[config.mk]
export PLATFORM = ihp-sg13g2
export DESIGN_NAME = bist_fault_ram
export DESIGN_NICKNAME = d
export VERILOG_FILES = /design/src/rtl/bist_fault_ram.sv
export SDC_FILE = /design/constraint.sdc
export NUM_CORES = 1
export LEC_CHECK = 0
export BUFFER_PORTS_ARGS = -buffer_cell sg13g2_buf_2
export CAP_MARGIN = 5
export CORE_MARGIN = 20
export CORE_UTILIZATION = 30
export CTS_BUF_LIST = sg13g2_buf_8
export DETAILED_ROUTE_END_ITERATION = 16
export GPL_TIMING_DRIVEN = 0
export PLACE_DENSITY = 0.53
export REMOVE_ABC_BUFFERS = 1
export SYNTH_ARGS = -nofsm -noshare
export SYNTH_HDL_FRONTEND = slang
export SYNTH_SLANG_ARGS = --single-unit
[constraint.sdc]
create_clock -name clk -period 2.8 [get_ports clk]
set_input_delay 0.56 -clock clk [delete_from_list [all_inputs] [get_ports clk]]
set_output_delay 0.56 -clock clk [all_outputs]
set_load 0.005 [all_outputs]
[src/rtl/bist_fault_ram.sv]
// One-bit-wide RAM with injectable stuck-at and coupling faults on a victim cell for BIST checks.
// Optional macro BIST_FAULT_RAM_COUPLING_EN enables the aggressor/victim coupling fault (fault=11).
module bist_fault_ram #(
  parameter int AWIDTH     = 4,
  parameter int FAULT_ADDR = 5,
  parameter int AGGR_ADDR  = 6
) (
  input  logic              clk,
  input  logic              rst,
  input  logic              we,
  input  logic [AWIDTH-1:0] wr_addr,
  input  logic              data_in,
  input  logic              re,
  input  logic [AWIDTH-1:0] rd_addr,
  input  logic [1:0]        fault,
  output logic              data_out,
  output logic              rd_valid,
  output logic [7:0]        fault_hits
);

  localparam int DEPTH = 1 << AWIDTH;
  localparam logic [AWIDTH-1:0] FA = AWIDTH'(FAULT_ADDR);

  if (AGGR_ADDR == FAULT_ADDR) begin : g_addr_chk
    $error("AGGR_ADDR must differ from FAULT_ADDR");
  end

  logic [DEPTH-1:0] mem;
  logic [DEPTH-1:0] mem_n;
  logic             shadow;
  logic             shadow_n;
  logic             stuck0;
  logic             stuck1;
  logic             rd_bit;
  logic             hit;

  assign stuck0 = (fault == 2'b01);
  assign stuck1 = (fault == 2'b10);

`ifdef BIST_FAULT_RAM_COUPLING_EN
  localparam logic [AWIDTH-1:0] AG = AWIDTH'(AGGR_ADDR);
  logic coup;
  logic aggr_flip;
  assign coup      = (fault == 2'b11);
  assign aggr_flip = coup && we && (wr_addr == AG)
                     && (data_in != mem[AG]);
`endif

  // Read sees the stored (pre-write) value with the stuck-at override.
  always_comb begin
    rd_bit = mem[rd_addr];
    if (rd_addr == FA && stuck0) begin
      rd_bit = 1'b0;
    end else if (rd_addr == FA && stuck1) begin
      rd_bit = 1'b1;
    end
  end

  always_comb begin
    hit = 1'b0;
    if (re && rd_addr == FA) begin
      if (stuck0 || stuck1) begin
        hit = (rd_bit != shadow);
      end
`ifdef BIST_FAULT_RAM_COUPLING_EN
      if (coup) begin
        hit = (mem[FA] != shadow);
      end
`endif
    end
  end

  // Coupling flip first so a direct victim write on the same edge wins.
  always_comb begin
    mem_n    = mem;
    shadow_n = shadow;
`ifdef BIST_FAULT_RAM_COUPLING_EN
    if (aggr_flip) begin
      mem_n[FA] = ~mem[FA];
    end
`endif
    if (we) begin
      mem_n[wr_addr] = data_in;
      if (wr_addr == FA) begin
        shadow_n = data_in;
        if (stuck0) begin
          mem_n[FA] = 1'b0;
        end else if (stuck1) begin
          mem_n[FA] = 1'b1;
        end
      end
    end
  end

  always_ff @(posedge clk) begin
    if (rst) begin
      mem        <= '0;
      shadow     <= 1'b0;
      data_out   <= 1'b0;
      rd_valid   <= 1'b0;
      fault_hits <= 8'd0;
    end else begin
      mem      <= mem_n;
      shadow   <= shadow_n;
      rd_valid <= re;
      if (re) begin
        data_out <= rd_bit;
      end
      if (hit && fault_hits != 8'hFF) begin
        fault_hits <= fault_hits + 8'd1;
      end
    end
  end

endmodule

==> flow_summary.yaml, run 1 <==
status:
  status: "complete, no violations"
clock_tree:
  hold_buffers: 0
  cts_sinks: 27
  cts_resized: 0
  htree_num_levels: 2
  cts_made_buffers: 5
  clockBufferDepth: 2
  post-cts-setup-buffers: 0
  clk_latency_ns: 0.14
  cts_tree: "built"
  cts_root_buf: "buf_8"
  path_clk_slew_ns: 0.03
routing:
  drt-total-wl_microns: 5190
  viasPerCell: 5.46
  ant_nets: 0
  firstDrtPassIters: 4
  num_vias: 1282
  post_drt_wl_per_cell_microns: 22.1
  drt-initial-drc-count: 55
  drc: 0
grt:
  grt_pass1_vias: 1339
  grt_max_degree: 9
  grt_overflow: 0
  antenna_found_initial: 0
  grt_pass1_wl_microns: 8370
  grt_use_total_pct: 3.82
power_and_ir_drop:
  p_comb_share_pct: 6.4
  p_sw_share_pct: 15.4
  leakagePower_nw: 376
  clkPwrFrac_pct: 28.2
  ir_drop_uv: 1450
  cellInternalPower_mw: 0.684
  switching_power_mw: 0.125
  p_per_area_nw_per_um2: 234
  seq_power_share_pct: 65.4
critical_path:
  path_delay_family: "simple AND/OR/NAND/NOR gates"
  arrival_ns: 1.76
  cp_slowest_stage_delay_ns: 0.25
  crit_fanout: 7
  critical_path_buf_inv_count: 1
  worstPathRequired_ns: 2.83
  critical_path_class: "in -> reg"
  end_kind: "flip-flop"
  cp-start-kind: "input port"
  cpMaxStageDelayCell: "nand3b_1"
  path_cells: "buf_2 > nand3b_1 > or2_1 > and3_2 > o21ai_1 > a21oi_1 > mux2_1"
layout:
  drive_gt1_share_pct: 13.6
  final_cell_mix: "dfrbpq_1 (27), tiehi (27), buf_2 (24)"
  fillers: 621
  area_growth_pct: 17.1
  n_antenna_cell: 0
  finish.net_count: 251
  stdcell_count: 235
sta:
  setup_ws_ns: 1.07
  max_freq_mhz: 577
  period_share_pct: 61.9
  fin_hold_ws_ns: 0.308
  rsz0062_at_grt: "false"
  slew_violations: 0
  finalHoldViolations: 0
  setup_tns_ns: 0
  skew_ns: 0.00251
  drv_fanout: 0
  finalSetupViolations: 0
  tightest_slew_ns: 0.278
  period_minus_slack_ns: 1.73
  slew_headroom_pct: 88.9
synth:
  avgSynthCellArea_sq_um: 16.5
  netlist_instances: 179
  synthDistinctLibCells: 31
  ys_warn_count: 1
  ys_seq_elements: 27
  netlist_area_sq_um: 2950
  yosysSeqAreaShare_pct: 44.8
min_path:
  hold_class: "reg -> reg"
placed_design:
  dp_slack_ns: 0.908
  portBuffers: 24
  place_inst: 229
  dp_hpwl_microns: 4120
  place_congestion: 0.500
die:
  ioPinCount: 25
  die_h_microns: 139
  rows: 25
  start_util_pct: 31.6
  core-area_sq_um: 9340
  fp.dieW_microns: 139
  die_area_sq_um: 19400
  nWellTaps: 0
run:
  drv_cap: 0
[cell families after synthesis]
| family | Yosys count | synth area share, % |
|---|---|---|
| mux | 23 | 16.2 |
| compound gates | 26 | 8.48 |
| simple gates | 88 | 26.1 |
| xor+xnor | 1 | 0.492 |
| buf+inv | 13 | 3.69 |
| other cells | 1 | 0.246 |
| flops | 27 | 44.8 |
[routing by layer]
| layer | GRT usage (%) | vias to the layer above | wire (microns) | part of all wire, % |
|---|---|---|---|---|
| Metal3 | 6.43 | 12 | 2390 | 46 |
| Metal1 | - | 731 | - | - |
| Metal4 | 0 | 0 | 38 | 0.73 |
| Metal5 | 0 | - | 0 | 0 |
| Metal2 | 9.16 | 539 | 2760 | 53 |
[cells in the mapped netlist]
cell      count  area [sq um]
and2_1        1          9.07
dfrbpq_1     27          1320
a221oi_1      2          29.0
o21ai_1      10          90.7
buf_4         1          14.5
or3_1         1          12.7
or2_1         3          27.2
tiehi         1          7.26
and3_1        1          12.7
buf_2         1          9.07
buf_8         1          23.6
nor4_1        2          21.8
buf_1         4          29.0
nand3b_1      2          25.4
nand2_1      13          94.3
nor3_1        9          81.6
mux2_1       19           345
mux2_2        1          20.0
nor2b_1      18           163
nand2b_1      4          36.3
a21o_1        1          12.7
mux4_1        3           114
nand3_1       6          54.4
xnor2_1       1          14.5
inv_1         6          32.7
and3_2        1          12.7
or2_2         1          10.9
a21oi_1      13           118
nand4_1       1          10.9
or4_1         2          29.0
nor2_1       23           167
[power groups by stage]
| stage | logic (mW) | registers, mW | clock network, mW |
|---|---|---|---|
| floorplan | 0.0268 | 0.533 | 0 |
| global placement | 0.0497 | 0.534 | 0 |
| detailed placement | 0.0521 | 0.534 | 0 |
| CTS | 0.0522 | 0.528 | 0.237 |
| global route | 0.0578 | 0.528 | 0.249 |
| finish | 0.0521 | 0.529 | 0.228 |
[sequential cells by signal (all words and copies together), names as in the netlist]
name        cells
shadow          1
mem            16
fault_hits      8
data_out        1
rd_valid        1
[path summary, 6_finish.rpt]
path,from,to,slack (ns),cells after the start
worst max register to register,fault_hits[0]$_SDFFE_PP0P_,fault_hits[6]$_SDFFE_PP0P_,1.38,6
worst max-delay path,rd_addr[2],fault_hits[2]$_SDFFE_PP0P_,1.07,7
worst min-delay path,data_out$_SDFFE_PP0P_,data_out$_SDFFE_PP0P_,0.31,2
worst min register to register,data_out$_SDFFE_PP0P_,data_out$_SDFFE_PP0P_,0.31,2
[area by class of cell]
type                            count  area (sq um)  area share (%)
Sequential cell                    27          1320            38.3
Inverter                            6          32.7           0.945
Timing Repair Buffer               31           269            7.77
Tie cell                           27           196            5.67
Clock buffer                        5           118            3.41
Multi-Input combinational cell    138          1510            43.8
Clock inverter                      1          5.44           0.157
[stage by stage]
stage	utilization (%)	power, mW	area [sq um]
5_1_grt	37.0	0.836	3460
4_1_cts	37.0	0.818	3460
3_5_place_dp	35.7	0.586	3330
2_1_floorplan	-	0.560	3060
6_report	37.0	0.809	3460
3_3_place_gp	35.1	0.583	3280
[tightest hold or removal path, stage by stage (launching register included)]
cell,delay (ns)
dfrbpq_1,0.18
nor2_1,0.06
nor3_1,0.04
No activity file was read; power rests on OpenSTA's default activity.
==> run 2: changes to the inputs <==
PLACE_DENSITY = 0.55   (was 0.53)
clock period = 1.5 ns   (was 2.8 ns; I/O delays follow)
==> run 2 against run 1 <==
Net effect:
- register-to-register slack worse by 1.2 ns
- via count down 0.47%
- global-route usage down 0.13 points
- sequential share of layout area down 0.40 points
- design area up 1.0%
- sequential cell count unchanged
- die area unchanged
- count of clock-buffer cells in the layout unchanged
- core utilization up 0.39 points
- setup slack worse by 1.0 ns
- non-clock buffer count up 2
==> flow_summary.yaml, run 2 (same netlist as run 1, synthesis figures left out) <==
sta:
  finalSetupViolations: 0
  skew_ns: 0.00250
  max_freq_mhz: 691
  drv_fanout: 0
  setup_tns_ns: 0
  finalHoldViolations: 0
  setup_ws_ns: 0.0537
  tightest_slew_ns: 0.295
  rsz0062_at_grt: "false"
  slew_headroom_pct: 88.2
  period_minus_slack_ns: 1.45
  slew_violations: 0
  period_share_pct: 96.4
clock_tree:
  htree_num_levels: 2
  clockBufferDepth: 2
  cts_made_buffers: 5
  cts_root_buf: "buf_8"
  cts_tree: "built"
  path_clk_slew_ns: 0.03
  hold_buffers: 0
  clk_latency_ns: 0.14
  cts_sinks: 27
grt:
  grt_pass1_wl_microns: 8100
  antenna_found_initial: 0
  grt_max_degree: 9
  grt_pass1_vias: 1364
  grt_overflow: 0
  grt_use_total_pct: 3.68
min_path:
  hold_class: "reg -> reg"
  hold_start: "mem[10]$_SDFFE_PP0P_"
placed_design:
  place_congestion: 0.484
  portBuffers: 24
  dp_slack_ns: -0.123
  dpl_cell_area_sq_um: 3330
  dp_hpwl_microns: 4030
critical_path:
  worstPathRequired_ns: 1.53
  critPathLaunch: "rd_addr[2]"
  critical_path_class: "in -> reg"
  crit_fanout: 6
  end_kind: "flip-flop"
  arrival_ns: 1.47
  cp-start-kind: "input port"
  r2r-start: "fault_hits[0]$_SDFFE_PP0P_"
die:
  rows: 25
  nWellTaps: 0
  fp.dieW_microns: 139
  die_area_sq_um: 19400
  core-area_sq_um: 9340
  start_util_pct: 31.6
  die_h_microns: 139
  ioPinCount: 25
power_and_ir_drop:
  ir_drop_uv: 4250
  leakagePower_nw: 377
  p_per_area_nw_per_um2: 430
run:
  drv_cap: 0
layout:
  final_area_sq_um: 3490
  reg.largest.list: "mem (16), fault_hits (8)"
  drive_gt1_share_pct: 14.8
  area_growth_pct: 18.3
  top_register: "mem"
  largest_reg_flops: 16
  finish.net_count: 253
  n_antenna_cell: 0
  final_cell_mix: "dfrbpq_1 (27), tiehi (27), buf_2 (24)"
routing:
  viasPerCell: 5.38
  drt-initial-drc-count: 28
  firstDrtPassIters: 4
  drc: 0
  num_vias: 1276
  ant_nets: 0
  post_drt_wl_per_cell_microns: 21.2
  drt-total-wl_microns: 5020
status:
  status: "complete, no violations"
## run 2: path summary, 6_finish.rpt
path	to	slack [ns]	cells past startpoint
setup / recovery	fault_hits[3]$_SDFFE_PP0P_	0.05	7
hold / removal	mem[10]$_SDFFE_PP0P_	0.31	2
setup reg to reg	fault_hits[6]$_SDFFE_PP0P_	0.17	6
hold reg to reg	mem[10]$_SDFFE_PP0P_	0.31	2
## run 2: critical path, cell delays in order
cell and delay (ns):
buf_2 0.11, mux2_1 0.18, mux4_1 0.20, and3_2 0.12
o21ai_1 0.26, a21oi_1 0.15, mux2_1 0.15
## run 2: final cells by class
class,count,area (sq um)
clock buffer,5,118
clock inverter,1,5.44
fill,604,5850
inverter,6,32.7
multi-input combinational,138,1520
sequential,27,1320
tie,27,196
timing repair buffer,33,298
## run 2: through the flow
step	util [%]	total power, mW	std cells	hold WS, ns
global placement	35.1	1.09	222	0.298
detailed placement	35.7	1.09	229	0.301
global route	37.4	1.55	237	0.327
CTS	37.0	1.52	235	0.309
finish	37.4	1.50	237	0.310
floorplan	-	1.05	198	0.278
## run 2: per-layer routing
layer	vias to the layer above	track usage, %	routed length [microns]
Metal1	734	-	-
Metal2	530	8.44	2560
Metal3	12	6.50	2410
Metal4	0	0	50
Metal5	-	0	0
## run 2: power breakdown
part           internal (mW)  switching [mW]
logic                 0.0444          0.0526
clock network          0.248           0.168
registers              0.985         0.00271
## run 2: timing repair
| item | CTS | global route |
|---|---|---|
| setup buffers | 0 | 2 |
| setup endpoints to repair | 0 | 6 |
| endpoints found under the hold margin | 0 | 0 |
| resized for setup | 0 | 1 |
==> run 3: changes to the inputs <==
BUFFER_PORTS_ARGS = default   (was -buffer_cell sg13g2_buf_2)
CTS_CLUSTER_SIZE = 5   (was default)
DONT_BUFFER_PORTS = 1   (was default)
MAX_ROUTING_LAYER = Metal4   (was default)
PLACE_DENSITY = 0.52   (was 0.55)
==> run 3 against run 2 <==
Net effect:
- combinational power down 41%
- core utilization down 3.2 points
- critical path depth down 1
- via count down 10%
==> flow_summary.yaml, run 3 (same netlist as run 1, synthesis figures left out) <==
clock_tree:
  cts_made_buffers: 5
  path_clk_slew_ns: 0.03
  post-cts-setup-buffers: 0
  cts_resized: 0
  htree_num_levels: 2
  clockBufferDepth: 2
  cts_root_buf: "buf_8"
  cts_sinks: 27
  clk_latency_ns: 0.14
  hold_buffers: 0
  cts_tree: "built"
min_path:
  holdPathStages: 1
  hold_start: "rst"
  min_to: "mem[3]$_SDFFE_PP0P_"
  hold_class: "in -> reg"
critical_path:
  critical_path_class: "reg -> reg"
  r2r_slack_ns: 0.10
  crit_fanout: 7
  rr_worst_depth: 6
  arrival_ns: 1.40
  worstPathRequired_ns: 1.51
  cp-start-kind: "flip-flop"
  r2r-start: "fault_hits[0]$_SDFFE_PP0P_"
  r2r-end: "fault_hits[6]$_SDFFE_PP0P_"
  end_kind: "flip-flop"
die:
  rows: 25
  nWellTaps: 0
  start_util_pct: 31.6
  fp.dieW_microns: 139
  core-area_sq_um: 9340
  ioPinCount: 25
  die_h_microns: 139
  die_area_sq_um: 19400
routing:
  drt-total-wl_microns: 4900
  viasPerCell: 5.63
  drt-initial-drc-count: 37
  drc: 0
  num_vias: 1149
  firstDrtPassIters: 4
  ant_nets: 0
  post_drt_wl_per_cell_microns: 24.0
grt:
  grt_max_degree: 32
  grt_pass1_wl_microns: 7620
  grt_overflow: 0
  antenna_found_initial: 0
  grt_pass1_vias: 1203
  grt_use_total_pct: 4.90
layout:
  reg.largest.list: "mem (16), fault_hits (8)"
  n_antenna_cell: 0
  drive_gt1_share_pct: 4.41
  largest_reg_flops: 16
  finish.net_count: 220
  multi_input_area_sq_um: 1520
  area_growth_pct: 8.24
  top_register: "mem"
  final_cell_mix: "dfrbpq_1 (27), tiehi (27), nor2_1 (23)"
  seq_area_sq_um: 1320
  fillers: 623
placed_design:
  place_congestion: 0.603
  dp_hpwl_microns: 3750
  portBuffers: 0
sta:
  slew_headroom_pct: 88.4
  fin_hold_ws_ns: 0.208
  finalHoldViolations: 0
  rsz0062_at_grt: "false"
  setup_tns_ns: 0
  tightest_slew_ns: 0.290
  finalSetupViolations: 0
  slew_violations: 0
  max_freq_mhz: 716
  drv_fanout: 0
  period_minus_slack_ns: 1.40
  period_share_pct: 93.1
  skew_ns: 0.00212
status:
  status: "complete, no violations"
power_and_ir_drop:
  p_total_mw: 1.47
  p_per_area_nw_per_um2: 459
  ir_drop_uv: 6400
  leakagePower_nw: 391
run:
  drv_cap: 0
[run 3: cell types whose count changed in the layout (fill, tap and decap cells not counted)]
cell | before | now
buf_2 | 24 | 0
buf_1 | 7 | 0
buf_4 | 2 | 0
[run 3: layer usage]
| layer | GRT usage (%) | vias to the layer above | wire length [microns] |
|---|---|---|---|
| Metal5 | - | - | 0 |
| Metal4 | 0 | 0 | 14 |
| Metal3 | 6.18 | 4 | 2310 |
| Metal2 | 8.10 | 477 | 2570 |
| Metal1 | - | 668 | - |
[run 3: worst max path at each step]
| stage | slack [ns] | to | from | cells past startpoint |
|---|---|---|---|---|
| detailed placement | -0.02 | fault_hits[3]$_SDFFE_PP0P_ | fault[1] | 6 |
| global placement | 0.004 | fault_hits[3]$_SDFFE_PP0P_ | fault[1] | 6 |
| finish | 0.10 | fault_hits[6]$_SDFFE_PP0P_ | fault_hits[0]$_SDFFE_PP0P_ | 6 |
| CTS | 0.05 | fault_hits[6]$_SDFFE_PP0P_ | fault_hits[1]$_SDFFE_PP0P_ | 6 |
| floorplan | 0.17 | fault_hits[4]$_SDFFE_PP0P_ | fault[1] | 6 |
| global route | 0.01 | fault_hits[3]$_SDFFE_PP0P_ | fault[1] | 6 |
[run 3: worst max-delay path, cell delays in order, from the launching register on]
cell	delay (ns)
dfrbpq_1	0.25
nand4_1	0.20
or2_1	0.18
or4_1	0.21
a21oi_1	0.16
o21ai_1	0.11
a221oi_1	0.15
[run 3: area by class of cell]
type	count	area share [%]
Multi-Input combinational cell	138	47.6
Sequential cell	27	41.4
Tie cell	27	6.13
Clock buffer	5	3.69
Inverter	6	1.02
Clock inverter	1	0.170
[run 3: per-stage QoR]
step                      setup slack (ns)  instances  cell area (sq um)  utilization, %
after floorplan                      0.173        198               3060               -
after global placement             0.00381        198               3060            32.8
after detailed placement           -0.0249        198               3060            32.8
after CTS                           0.0492        204               3190            34.1
after global routing                0.0117        204               3200            34.2
final                                0.103        204               3200            34.2
[run 3: power breakdown]
part,total [mW],internal [mW],switching (mW)
logic,0.0570,0.0300,0.0270
clock network,0.423,0.248,0.175
registers,0.987,0.984,0.00295
total,1.47,1.26,0.205
